**config.mk**
```make
export PLATFORM = ihp-sg13g2
export DESIGN_NAME = arb4_1_flat
export DESIGN_NICKNAME = d
export VERILOG_FILES = /design/src/rtl/arb4_1_if.sv /design/src/rtl/arb4_1.sv /design/src/flat_wrapper.sv
export SDC_FILE = /design/constraint.sdc
export NUM_CORES = 1
export LEC_CHECK = 0
export BUFFER_PORTS_ARGS = -buffer_cell sg13g2_buf_2
export CAP_MARGIN = 20
export CORE_AREA = 20 20 83 86
export DETAILED_ROUTE_END_ITERATION = 7
export DIE_AREA = 0 0 103 106
export RECOVER_POWER = 100
export SLEW_MARGIN = 20
export SYNTH_ARGS = -nofsm -noshare
export SYNTH_HDL_FRONTEND = slang
export SYNTH_SLANG_ARGS = --single-unit
```
**constraint.sdc**
```tcl
create_clock -name clk -period 2.84 [get_ports clk]
set_clock_uncertainty 0.15 [all_clocks]
set_input_delay 0.284 -clock clk [delete_from_list [all_inputs] [get_ports clk]]
set_output_delay 0.284 -clock clk [all_outputs]
set_load 0.02 [all_outputs]
```
**src/rtl/arb4_1_if.sv**
```systemverilog
// arb4_1_if: request/grant bundle between requesters and the 4:1 mux arbiter
interface arb4_1_if;
   logic [3:0] req;
   logic [3:0] gnt;
   logic [1:0] s;
   logic       busy;
   modport master (output req, input gnt, s, busy);
   modport slave  (input req, output gnt, s, busy);
endinterface

```
**src/rtl/arb4_1.sv**
```systemverilog
// arb4_1: round-robin owner arbiter for a shared 4:1 mux with bounded hold time
module arb4_1 #(
   parameter int MAXHOLD = 8
) (
   input logic      clk,
   input logic      reset_n,
   arb4_1_if.slave  bus
);
   typedef enum logic {IDLE, GRANT} state_t;
   state_t     state_q, state_d;
   logic [1:0] ptr_q, ptr_d, owner_q, owner_d, s_q, s_d;
   logic [4:0] hcnt_q, hcnt_d;
   logic [3:0] gnt_q, gnt_d;
   logic       busy_q, busy_d;
   logic [1:0] base, win, idx;
   logic       found, hold;
   // search starts just past the owner on release, else at the idle pointer; lowest offset wins
   always_comb begin
      base  = (state_q == GRANT) ? owner_q + 2'd1 : ptr_q;
      win   = base;
      idx   = base;
      found = 1'b0;
      for (int i = 3; i >= 0; i--) begin
         idx = base + 2'(i);
         if (bus.req[idx]) begin
            win   = idx;
            found = 1'b1;
         end
      end
   end
   // owner keeps the grant while requesting and under the hold limit; otherwise re-arbitrate with no bubble
   always_comb begin
      hold    = (state_q == GRANT) && bus.req[owner_q] && (hcnt_q < 5'(MAXHOLD));
      state_d = state_q;
      owner_d = owner_q;
      s_d     = s_q;
      gnt_d   = gnt_q;
      busy_d  = busy_q;
      hcnt_d  = hcnt_q;
      ptr_d   = (state_q == GRANT && !hold) ? owner_q + 2'd1 : ptr_q;
      if (hold) begin
         hcnt_d = hcnt_q + 5'd1;
      end else if (found) begin
         state_d = GRANT;
         owner_d = win;
         s_d     = win;
         gnt_d   = 4'b0001 << win;
         busy_d  = 1'b1;
         hcnt_d  = 5'd1;
      end else begin
         state_d = IDLE;
         gnt_d   = 4'b0000;
         busy_d  = 1'b0;
      end
   end
   // state and registered outputs, cleared asynchronously
   always_ff @(posedge clk or negedge reset_n) begin
      if (!reset_n) begin
         state_q <= IDLE;
         ptr_q   <= 2'd0;
         owner_q <= 2'd0;
         s_q     <= 2'd0;
         gnt_q   <= 4'd0;
         busy_q  <= 1'b0;
         hcnt_q  <= 5'd0;
      end else begin
         state_q <= state_d;
         ptr_q   <= ptr_d;
         owner_q <= owner_d;
         s_q     <= s_d;
         gnt_q   <= gnt_d;
         busy_q  <= busy_d;
         hcnt_q  <= hcnt_d;
      end
   end
   assign bus.gnt  = gnt_q;
   assign bus.s    = s_q;
   assign bus.busy = busy_q;
endmodule
```
**src/flat_wrapper.sv**
```systemverilog
// flat-port wrapper written by rule: the top's interface ports become plain ports
module arb4_1_flat 
#(
   parameter int MAXHOLD = 8
)
  (clk, reset_n, bus_req, bus_gnt, bus_s, bus_busy);
  arb4_1_if bus_i ();
  input logic clk;
  input logic reset_n;
  input wire logic [$bits(bus_i.req)-1:0] bus_req;
  output wire logic [$bits(bus_i.gnt)-1:0] bus_gnt;
  output wire logic [$bits(bus_i.s)-1:0] bus_s;
  output wire logic [$bits(bus_i.busy)-1:0] bus_busy;
  assign bus_i.req = bus_req;
  assign bus_gnt = bus_i.gnt;
  assign bus_s = bus_i.s;
  assign bus_busy = bus_i.busy;
  arb4_1 #(.MAXHOLD(MAXHOLD)) u_core (.clk(clk), .reset_n(reset_n), .bus(bus_i));
endmodule
```
==> results of run 1 <==
[power groups by stage]
stage	clock, mW	combinational [mW]	sequential [mW]
floorplan	0	0.191	0.394
global placement	0	0.254	0.388
detailed placement	0	0.256	0.391
CTS	0.0647	0.259	0.385
global route	0.0739	0.277	0.392
finish	0.0621	0.249	0.385
[layout make-up]
type	instances	area, sq um
Inverter	7	38.1
Clock buffer	3	27.2
Fill cell	251	2300
Clock inverter	1	5.44
Multi-Input combinational cell	62	648
Timing Repair Buffer	15	114
Sequential cell	13	637
[flip-flops by register name, indices dropped and copies added (netlist names)]
register,count
u_core.hcnt_q,4
u_core.ptr_q,2
u_core.owner_q,2
u_core.bus.gnt,4
u_core.state_q,1
[how the worst max path moves through the flow]
stage | from | to | slack, ns | depth (start not counted)
after floorplan | u_core.owner_q[0] | u_core.bus.gnt[1] | 1.47 | 7
after global placement | bus_req[2] | u_core.bus.gnt[1] | 1.37 | 7
after detailed placement | bus_req[1] | u_core.owner_q[0] | 1.34 | 6
after CTS | u_core.owner_q[0] | u_core.bus.gnt[1] | 1.31 | 5
after global routing | u_core.owner_q[0] | u_core.bus.gnt[1] | 1.18 | 5
final | u_core.owner_q[0] | u_core.bus.gnt[3] | 1.32 | 5
[through the flow]
stage	cells	instance area, sq um	total power [mW]
floorplan	84	1350	0.585
global placement	97	1450	0.643
detailed placement	97	1450	0.648
CTS	101	1490	0.708
global route	101	1470	0.743
finish	101	1470	0.696
[logic make-up (layout without fill, tap and decap cells)]
kind of cell | after synthesis | after routing | synth area share [%]
buf+inv | 9 | 26 | 5.09
simple gates | 33 | 33 | 21.2
flops | 13 | 13 | 47.1
compound gates | 25 | 25 | 20.0
mux | 3 | 3 | 5.63
xor+xnor | 1 | 1 | 1.07
[metal layers]
layer / vias up / routed length (microns) / track usage, %
Metal4: 0 / 42 / 0
Metal2: 296 / 1300 / 9.15
Metal1: 336 / - / -
Metal3: 13 / 1090 / 4.90
Metal5: - / 0 / 0
[layout by cell type, fill, tap and decap left out, drive strengths merged]
master,synthesis,layout
dfrbpq,13,13
mux4,1,1
and3,1,1
buf,2,18
nand3,3,3
nand2b,5,5
nor4,1,1
o21ai,10,10
nor2,6,6
or2,1,1
and2,5,5
a21oi,5,5
a221oi,4,4
xnor2,1,1
nand3b,1,1
a21o,6,6
nor2b,3,3
nand2,7,7
mux2,2,2
inv,7,8
[critical path: cells and delay by family, from the launching register on]
family / cells / cell delay (ns)
xor+xnor: 1 / 0.17
compound gates: 4 / 0.78
flops: 1 / 0.31
==> summary.md, run 1 <==
| Metric | Value |
|---|---|
| Outcome | `complete, no violations` |
| First-pass DRT Iterations | `4` |
| Reg-to-Reg Start | `u_core.owner_q[0]` |
| Largest net degree at the start of global routing | `9` |
| Final ANT Viol Nets | `0` |
| R2R depth | `5` |
| Final hold slack | `0.147 ns` |
| Net Sw Power | `0.216 mW` |
| GRT Util Overall | `3.35%` |
| Antenna violations before repair | `0` |
| First-pass GRT wire length | `3880 microns` |
| Top-Level Pins | `13` |
| Yosys top cell by area | `dfrbpq_1` |
| Data required, critical path | `2.76 ns` |
| Flop pwr share | `55.3%` |
| Mapped Area | `1350 sq um` |
| Clock share of power | `8.9%` |
| Relative slew slack | `86.4%` |
| Rows | `16` |
| Clock root buffer | `buf_2` |
| Synth top cells by count | `dfrbpq_1 (13), o21ai_1 (10), inv_1 (7), nand2_1 (7)` |
| Max-slew violations | `0` |
| Comb pwr share | `35.8%` |
| Worst hold stages | `2` |
| Worst slew pin tran | `0.341 ns` |
| Routed vias | `645` |
| Max-Cap Viols | `0` |
| Worst-Skew Late Latency | `0.18 ns` |
| Crit path largest cell delay | `0.32 ns` |
| GPL Wtd Cong | `0.485` |
| Port Buffer Count | `12` |
| Flop and latch count out of synthesis | `13` |
| # hold bufs at CTS | `0` |
| Final Hold Fails | `0` |
| Worst EP arrival | `1.44 ns` |
| Post-Route WL | `2440 microns` |
| Sink Count | `13` |
| Critical Path, Cell by Cell | `xnor2_1, a221oi_1, a21o_1, a221oi_1, a21o_1` |
| Most common cell in the synthesized netlist | `dfrbpq_1` |
| Share of cells above drive strength 1 | `7.92%` |
| Setup ws final | `1.32 ns` |
| H-tree depth | `1` |
| DP Worst Slack | `1.34 ns` |
| CP Max Fanout | `8` |
| Pwr dens | `473 nW/um^2` |
| Area contributors post-synth | `dfrbpq_1 (47%), o21ai_1 (6.7%), a21o_1 (5.6%)` |
| Crit path time final | `1.52 ns` |
| Synthesized instance count | `84` |
| Crit start category | `register` |
| Initial core utilization | `35.9%` |
| R2R Setup Slk | `1.32 ns` |
| Max-fanout violation count | `0` |
| Peak VDD IR | `2.65 mV` |
| Die height | `106 microns` |
| Total gr overflow | `0` |
| Switching Fraction | `31.0%` |
| Lkg Pwr | `148 nW` |
| Vias/cell | `6.39` |
| DRC | `0` |
| Post-CTS setup buffer count | `0` |
| CTS tree | `done` |
| CTS resizes | `0` |
| YS warnings | `1` |
| TritonCTS buffer count | `3` |
| N_taps | `0` |
| Distinct cells, synth | `22` |
| Slowest stage cell, crit path | `a221oi_1` |
| Fmax | `658 MHz` |
| Clock Tree Buf Depth | `2` |
| Worst setup path class | `register to register` |
| Hold EP | `u_core.hcnt_q[3]` |
| RR Endpoint | `u_core.bus.gnt[3]` |
| Area Overhead vs Synth | `8.58%` |
| Period utilization | `53.5%` |
| Setup_tns | `0 ns` |
| Post-DP HPWL | `1900 microns` |
| Post-DR wirelength/cell | `24.1 microns` |
| Top_reg_cell synth | `dfrbpq_1` |
| Final net count | `108` |
| # diodes | `0` |
| Syn nets | `90` |
| Int Power | `0.480 mW` |
| RSZ-0062 raised after global routing | `no` |
| Die area | `10900 sq um` |
| Chip Width | `103 microns` |
| CP endpoint kind | `register` |
| Register area share after synthesis | `47.1%` |
| Synth Area per Inst | `16.1 sq um` |
| Reg clk slew, reported paths | `0.08 ns` |
| Hold Crit Class | `register to register` |
| Number of global-route vias before repair | `631` |
| Post-synth top area share | `47.1%` |
| Worst Hold Launch | `u_core.hcnt_q[3]` |
| Placeable core area | `3770 sq um` |
| Final core occ | `38.9%` |
| Setup violators final | `0` |
| Initial drt markers | `46` |
(Power assumes the default switching activity.)
==> run 2, diff against run 1 <==
Settings changed: ABC_AREA set to 1.
Clock period 2.84 ns to 1.26 ns, I/O delays scaled along.
==> run 2 against run 1 <==
Net effect: the run now ends with negative setup slack unresolved; via count is 49% higher; fmax is 11% higher; sequential power increased by 120%; routed wire length rose by 37%; clock power increased by 120%; synthesized cell count grew 61%; largest power group is now combinational cells; register-to-register slack got worse by 1.4 ns; combinational power rose to 5.7 times the previous value; hold slack better by 0.0044 ns; clock-buffer cell count stayed put; highest routed layer unchanged; first-iteration DRC count rose by 15%.
==> summary.md, run 2 <==
| Metric | Value |
|---|---|
| Outcome | `finished with violations` |
| Failing checks | `negative setup slack` |
| Lkg Pwr | `110 nW (-25%)` |
| Area contributors post-synth | `dfrbpq_1 (38%), nand2_1 (20%), nand2_2 (6.6%)` |
| CTS tree | `done` |
| H-tree depth | `1 (unchanged)` |
| Final net count | `192 (+78%)` |
| Period utilization | `108% (+55 points)` |
| Share of cells above drive strength 1 | `30.8% (+23 points)` |
| Switching Fraction | `41.1% (+10 points)` |
| Peak VDD IR | `21.0 mV (+690%)` |
| # diodes | `0 (unchanged)` |
| DP Worst Slack | `-0.0893 ns (-1.43 ns)` |
| Yosys top cell by area | `dfrbpq_1` |
| Metal4 wire len | `84 microns (+100%)` |
| Net Sw Power | `0.986 mW (+360%)` |
| Post-synth top area share | `38.5% (-8.6 points)` |
| Placeable core area | `3770 sq um (unchanged)` |
| Data required, critical path | `1.18 ns (-1.58 ns)` |
| Synth top cells by count | `nand2_1 (45), inv_1 (18), dfrbpq_1 (13)` |
| Fill count | `241 (-4.0%)` |
| Setup_tns | `-0.483 ns (-0.483 ns)` |
| Flop and latch count out of synthesis | `13 (unchanged)` |
| Total gr overflow | `0 (unchanged)` |
| Distinct cells, synth | `18 (-18%)` |
| Vias/cell | `5.19 (-19%)` |
| Clock Tree Buf Depth | `2 (unchanged)` |
| Port Buffer Count | `12 (unchanged)` |
| Initial drt markers | `53 (+15%)` |
| Final ANT Viol Nets | `0 (unchanged)` |
| N_taps | `0 (unchanged)` |
| Reg clk slew, reported paths | `0.07 ns (about the same)` |
| Most common cell in the synthesized netlist | `nand2_1` |
| Relative slew slack | `93.0% (+6.6 points)` |
| Crit path time final | `1.37 ns (-0.154 ns)` |
| TritonCTS buffer count | `3 (unchanged)` |
| YS warnings | `1 (unchanged)` |
| Initial core utilization | `43.8% (+8.0 points)` |
| Worst setup path class | `register to register` |
| Most common cell after layout, fill and taps aside | `buf_1` |
| Post-Route WL | `3330 microns (+37%)` |
| GPL Wtd Cong | `0.492 (+1.5%)` |
| Max-fanout violation count | `0 (unchanged)` |
| Register area share after synthesis | `38.5% (-8.6 points)` |
| Die height | `106 microns (unchanged)` |
| Int Power | `1.41 mW (+190%)` |
| Die area | `10900 sq um (unchanged)` |
| Setup violators final | `6 (+6)` |
| Max-Cap Viols | `0 (unchanged)` |
| Final core occ | `56.3% (+17 points)` |
| First-pass DRT Iterations | `4 (unchanged)` |
| Chip Width | `103 microns (unchanged)` |
| Crit start category | `register` |
| Metal3 wire len | `1510 microns (+38%)` |
| Clock share of power | `5.6% (-3.3 points)` |
| Top_reg_cell synth | `dfrbpq_1` |
| Antenna violations before repair | `0 (unchanged)` |
| Worst-Skew Late Latency | `0.17 ns (about the same)` |
| GRT Util Overall | `4.73% (+1.4 points)` |
| Top-Level Pins | `13 (unchanged)` |
| Post-Place Cells | `174 (+79%)` |
| Final hold slack | `0.152 ns (+0.00438 ns)` |
| Area Overhead vs Synth | `28.3%` |
| Rows | `16 (unchanged)` |
| Sink Count | `13 (unchanged)` |
| Mapped Area | `1650 sq um (+22%)` |
| Max-slew violations | `0 (unchanged)` |
| Synth Area per Inst | `12.3 sq um (-24%)` |
| Setup ws final | `-0.106 ns (-1.43 ns)` |
| CP Max Fanout | `8 (unchanged)` |
| Fmax | `732 MHz (+11%)` |
| Flop pwr share | `35.5% (-20 points)` |
| Pwr dens | `1130 nW/um^2 (+140%)` |
| Worst slew pin tran | `0.176 ns (-0.164 ns)` |
| Synthesized instance count | `135 (+61%)` |
| Design Power | `2.40 mW (+240%)` |
| Number of global-route vias before repair | `1013 (+61%)` |
| Post-DR wirelength/cell | `18.0 microns (-25%)` |
| Commonest non-fill, non-tap cells in the layout | `buf_1 (35), nand2_1 (32), nand2_2 (23)` |
| Routed vias | `961 (+49%)` |
| First-pass GRT wire length | `5710 microns (+47%)` |
| Metal2 wire length | `1730 microns (+33%)` |
| Highest routed layer | `Metal4` |
| Design Area, Final | `2120 sq um (+44%)` |
| Syn nets | `141 (+57%)` |
| DP Area | `1950 sq um (+34%)` |
| Worst EP arrival | `1.29 ns (-0.15 ns)` |
| Largest net degree at the start of global routing | `9 (unchanged)` |
| Clock root buffer | `buf_2` |
| CP endpoint kind | `register` |
| Post-route non-filler standard cell count | `185 (+83%)` |
| Hold Crit Class | `register to register` |
| Comb pwr share | `59.0% (+23 points)` |
| RSZ-0062 raised after global routing | `yes` |
| Post-DP HPWL | `2540 microns (+34%)` |
| DRC | `0 (unchanged)` |
| Final Hold Fails | `0 (unchanged)` |
run 2: changes by cell type after synthesis, moves of 6 or more:
cell | before | now
inv_1 | 7 | 18
nand2_2 | 0 | 10
nand2_1 | 7 | 45
o21ai_1 | 10 | 4
nand3_1 | 3 | 12
run 2: worst paths after layout:
check | from | to | slack (ns) | cells past startpoint
max in group asynchronous | reset_n | u_core.hcnt_q[3] | 0.34 | 3
worst max-delay path | u_core.owner_q[0] | u_core.owner_q[0] | -0.11 | 14
min in group asynchronous | reset_n | u_core.bus.gnt[2] | 0.40 | 2
worst min-delay path | u_core.hcnt_q[3] | u_core.hcnt_q[3] | 0.15 | 2
worst min register to register | u_core.hcnt_q[3] | u_core.hcnt_q[3] | 0.15 | 2
worst max register to register | u_core.owner_q[0] | u_core.owner_q[0] | -0.11 | 14
run 2: worst max-delay path, stage by stage (launching register included):
cell and delay, ns:
dfrbpq_2 0.25, nand2_2 0.08, nand2_2 0.05, buf_8 0.09
inv_8 0.03, nor2_2 0.08, nor2_2 0.06, nand2_1 0.04
nand3_1 0.10, nand2_2 0.06, nand2_2 0.07, nand2_2 0.04
nand2_2 0.07, nand2_1 0.04, nand2_1 0.04
run 2: power groups by stage:
stage                     clock [mW]  combinational, mW  sequential, mW
after floorplan                    0              0.834           0.879
after detailed placement           0               1.19           0.856
final                          0.134               1.41           0.851
after global routing           0.151               1.60           0.862
after CTS                      0.139               1.40           0.850
after global placement             0               1.17           0.854
run 2: layout make-up:
cell class	count	area [sq um]	area share [%]
multi-input combinational	101	936	44.1
sequential	13	642	30.3
timing repair buffer	47	385	18.1
inverter	20	127	5.98
clock buffer	3	27.2	1.28
clock inverter	1	5.44	0.256
run 2: cell families (layout without fill, tap and decap cells):
kind of cell	Yosys count	after routing	share of synthesized area [%]
simple gates	87	87	43.2
buf+inv	21	71	9.76
compound gates	13	13	7.68
flops	13	13	38.5
xor+xnor	1	1	0.877
run 2: layer usage:
layer | global-route usage, % | vias to the layer above
Metal3 | 7.41 | 20
Metal2 | 12.0 | 409
Metal1 | - | 532
Metal4 | 0.276 | 0
Metal5 | 0 | -
run 2: repair_timing:
| action | in CTS | in global routing |
|---|---|---|
| resized for setup | 18 | 10 |
| endpoints found under the hold margin | 3 | 0 |
| pin swaps | 15 | 7 |
| setup buffers | 11 | 1 |
| cloned | 0 | 0 |
| hold buffers | 1 | 0 |
| setup endpoints to repair | 6 | 11 |
==> run 3, diff against run 2 <==
Settings changed: ABC_AREA 1 to 0.
Clock period 1.26 ns to 1.3 ns, I/O delays scaled along.
==> run 3 against run 2 <==
Net effect: the flow still finishes with violations (negative setup slack); combinational power down 53%; clock power down 4%; critical path type unchanged; setup slack better by 0.054 ns; critical path depth down 7; critical endpoint is now u_core.bus.gnt[1]; sequential cell count unchanged.
==> summary.md, run 3 (synthesis results as in run 1) <==
| Metric | Value |
|---|---|
| Max-Cap Viols | `0 (unchanged)` |
| Commonest non-fill, non-tap cells in the layout | `buf_1 (18), buf_2 (17), o21ai_1 (10), dfrbpq_1 (10)` |
| Clock share of power | `7.9% (+2.3 points)` |
| Pwr dens | `999 nW/um^2 (-12%)` |
| Antenna violations before repair | `0 (unchanged)` |
| CP delay by family, top | `compound AO/OA/AOI/OAI gates` |
| Die height | `106 microns (unchanged)` |
| Clock root buffer | `buf_2` |
| Data required, critical path | `1.21 ns (+0.03 ns)` |
| N_taps | `0 (unchanged)` |
| Die area | `10900 sq um (unchanged)` |
| Crit path largest cell delay | `0.23 ns (-0.02 ns)` |
| Net Sw Power | `0.506 mW (-49%)` |
| Fill count | `247 (+2.5%)` |
| Post-Route WL | `2670 microns (-20%)` |
| Worst slew pin tran | `0.323 ns (+0.146 ns)` |
| Flop pwr share | `51.5% (+16 points)` |
| Int Power | `1.13 mW (-20%)` |
| Final ANT Viol Nets | `0 (unchanged)` |
| Period utilization | `104% (-4.4 points)` |
| Fmax | `740 MHz (+1.0%)` |
| Setup ws final | `-0.0521 ns (+0.0536 ns)` |
| Max-slew violations | `0 (unchanged)` |
| Port Buffer Count | `12 (unchanged)` |
| Post-DP HPWL | `2010 microns (-21%)` |
| Switching Fraction | `31.0% (-10 points)` |
| Sink Count | `13 (unchanged)` |
| Worst setup path class | `register to register` |
| DRC | `0 (unchanged)` |
| # hold bufs at CTS | `0 (-1)` |
| Largest net degree at the start of global routing | `9 (unchanged)` |
| Lkg Pwr | `139 nW (+26%)` |
| Hold Crit Class | `input port to async pin` |
| Clock Tree Buf Depth | `2 (unchanged)` |
| Failing checks | `negative setup slack` |
| Buf+Inv Stages, Crit Path | `2 (unchanged)` |
| Final net count | `125 (-35%)` |
| Crit start category | `register` |
| Reg-to-Reg Start | `u_core.state_q` |
| TritonCTS buffer count | `3 (unchanged)` |
| Final Hold Fails | `0 (unchanged)` |
| Setup violators final | `5 (-1)` |
| RSZ-0062 raised after global routing | `yes` |
| Initial drt markers | `22 (-58%)` |
| First-pass DRT Iterations | `4 (unchanged)` |
| Share of cells above drive strength 1 | `22.0% (-8.8 points)` |
| DP Worst Slack | `-0.0825 ns (+0.00681 ns)` |
| Total gr overflow | `0 (unchanged)` |
| Most common cell after layout, fill and taps aside | `buf_1` |
| Routed vias | `702 (-27%)` |
| CP endpoint kind | `register` |
| Chip Width | `103 microns (unchanged)` |
| Outcome | `finished with violations` |
| Final core occ | `43.3% (-13 points)` |
| Worst EP arrival | `1.26 ns (-0.03 ns)` |
| Critical Path, Cell by Cell | `buf_1, nand2b_1, a21o_1, a21o_1, a221oi_1, buf_2, a21o_1` |
| Top-Level Pins | `13 (unchanged)` |
| # diodes | `0 (unchanged)` |
| GRT Util Overall | `3.44% (-1.3 points)` |
| Rows | `16 (unchanged)` |
| Max-fanout violation count | `0 (unchanged)` |
| Vias/cell | `5.95 (+15%)` |
| Post-DR wirelength/cell | `22.7 microns (+26%)` |
| Crit path from | `u_core.state_q` |
| Placeable core area | `3770 sq um (unchanged)` |
| CP Max Fanout | `6 (-2)` |
| Slowest stage cell, crit path | `dfrbpq_2` |
| Reg clk slew, reported paths | `0.07 ns (about the same)` |
| First-pass GRT wire length | `4080 microns (-28%)` |
| CTS tree | `done` |
| H-tree depth | `1 (unchanged)` |
| Area Overhead vs Synth | `20.6%` |
| Peak VDD IR | `3.17 mV (-85%)` |
| Number of global-route vias before repair | `689 (-32%)` |
| Most used cell, CP | `a21o_1` |
| Crit path time final | `1.35 ns (-0.0136 ns)` |
| Initial core utilization | `35.9% (-8.0 points)` |
| Comb pwr share | `40.6% (-18 points)` |
| Worst-Skew Late Latency | `0.17 ns (about the same)` |
| Relative slew slack | `87.1% (-5.8 points)` |
| GPL Wtd Cong | `0.491 (-0.28%)` |
-- run 3: changes by cell type in the layout (fill, tap and decap cells not counted), sizes merged, moves of 4 or more --
cell,change
a21o,+5
a221oi,+4
and2,+5
buf,-14
inv,-13
nand2,-48
nand3,-9
nor2,-9
o21ai,+6
-- run 3: worst paths after layout --
kind / end / cells after the start / slack, ns
max reg2reg: u_core.bus.gnt[1] / 7 / -0.05
min in group clk: u_core.bus.gnt[2] / 2 / 0.14
min reg2reg: u_core.bus.gnt[2] / 2 / 0.14
max in group asynchronous: u_core.hcnt_q[0] / 2 / 0.61
min: u_core.owner_q[0] / 1 / 0.09
max: u_core.bus.gnt[1] / 7 / -0.05
-- run 3: power by group through the flow --
stage               clock, mW  sequential, mW  combinational, mW
global placement            0           0.851              0.611
floorplan                   0           0.865              0.422
global route            0.143           0.855              0.725
finish                  0.129           0.841              0.662
detailed placement          0           0.851              0.621
CTS                     0.133           0.839              0.641
-- run 3: layout make-up --
| cell class | instances | area (sq um) | share of cell area [%] |
|---|---|---|---|
| inverter | 7 | 39.9 | 2.44 |
| multi-input combinational | 62 | 660 | 40.4 |
| timing repair buffer | 32 | 258 | 15.8 |
| sequential | 13 | 642 | 39.3 |
| clock buffer | 3 | 27.2 | 1.67 |
| clock inverter | 1 | 5.44 | 0.333 |
-- run 3: routing by layer --
layer / wire length (microns) / vias to the layer above / share of wire [%] / track usage [%]
Metal5: 0 / - / 0 / 0
Metal4: 111 / 0 / 4.2 / 0.0920
Metal3: 1140 / 16 / 43 / 5.43
Metal2: 1420 / 315 / 53 / 8.74
Metal1: - / 371 / - / -
-- run 3: repair_timing --
action / CTS / global route
pin swaps: 2 / 6
cloned: 0 / 0
setup buffers: 4 / 5
gates resized for setup: 1 / 9
setup endpoints to repair: 5 / 8
-- run 3: stage by stage --
| step | setup TNS [ns] | std cells | hold WS, ns | area (sq um) | power, mW |
|---|---|---|---|---|---|
| after global placement | 0 | 105 | 0.125 | 1520 | 1.46 |
| after global routing | -0.442 | 118 | 0.0896 | 1630 | 1.72 |
| after detailed placement | -0.318 | 105 | 0.128 | 1520 | 1.47 |
| final | -0.121 | 118 | 0.0893 | 1630 | 1.63 |
| after floorplan | -0.00437 | 84 | 0.0770 | 1360 | 1.29 |
| after CTS | 0 | 113 | 0.0197 | 1590 | 1.61 |
-- run 3: worst reg2reg max path: stages (launching register included) --
cell      delay [ns]
dfrbpq_2        0.23
buf_1           0.08
nand2b_1        0.08
a21o_1          0.12
a21o_1          0.12
a221oi_1        0.21
buf_2           0.15
a21o_1          0.10
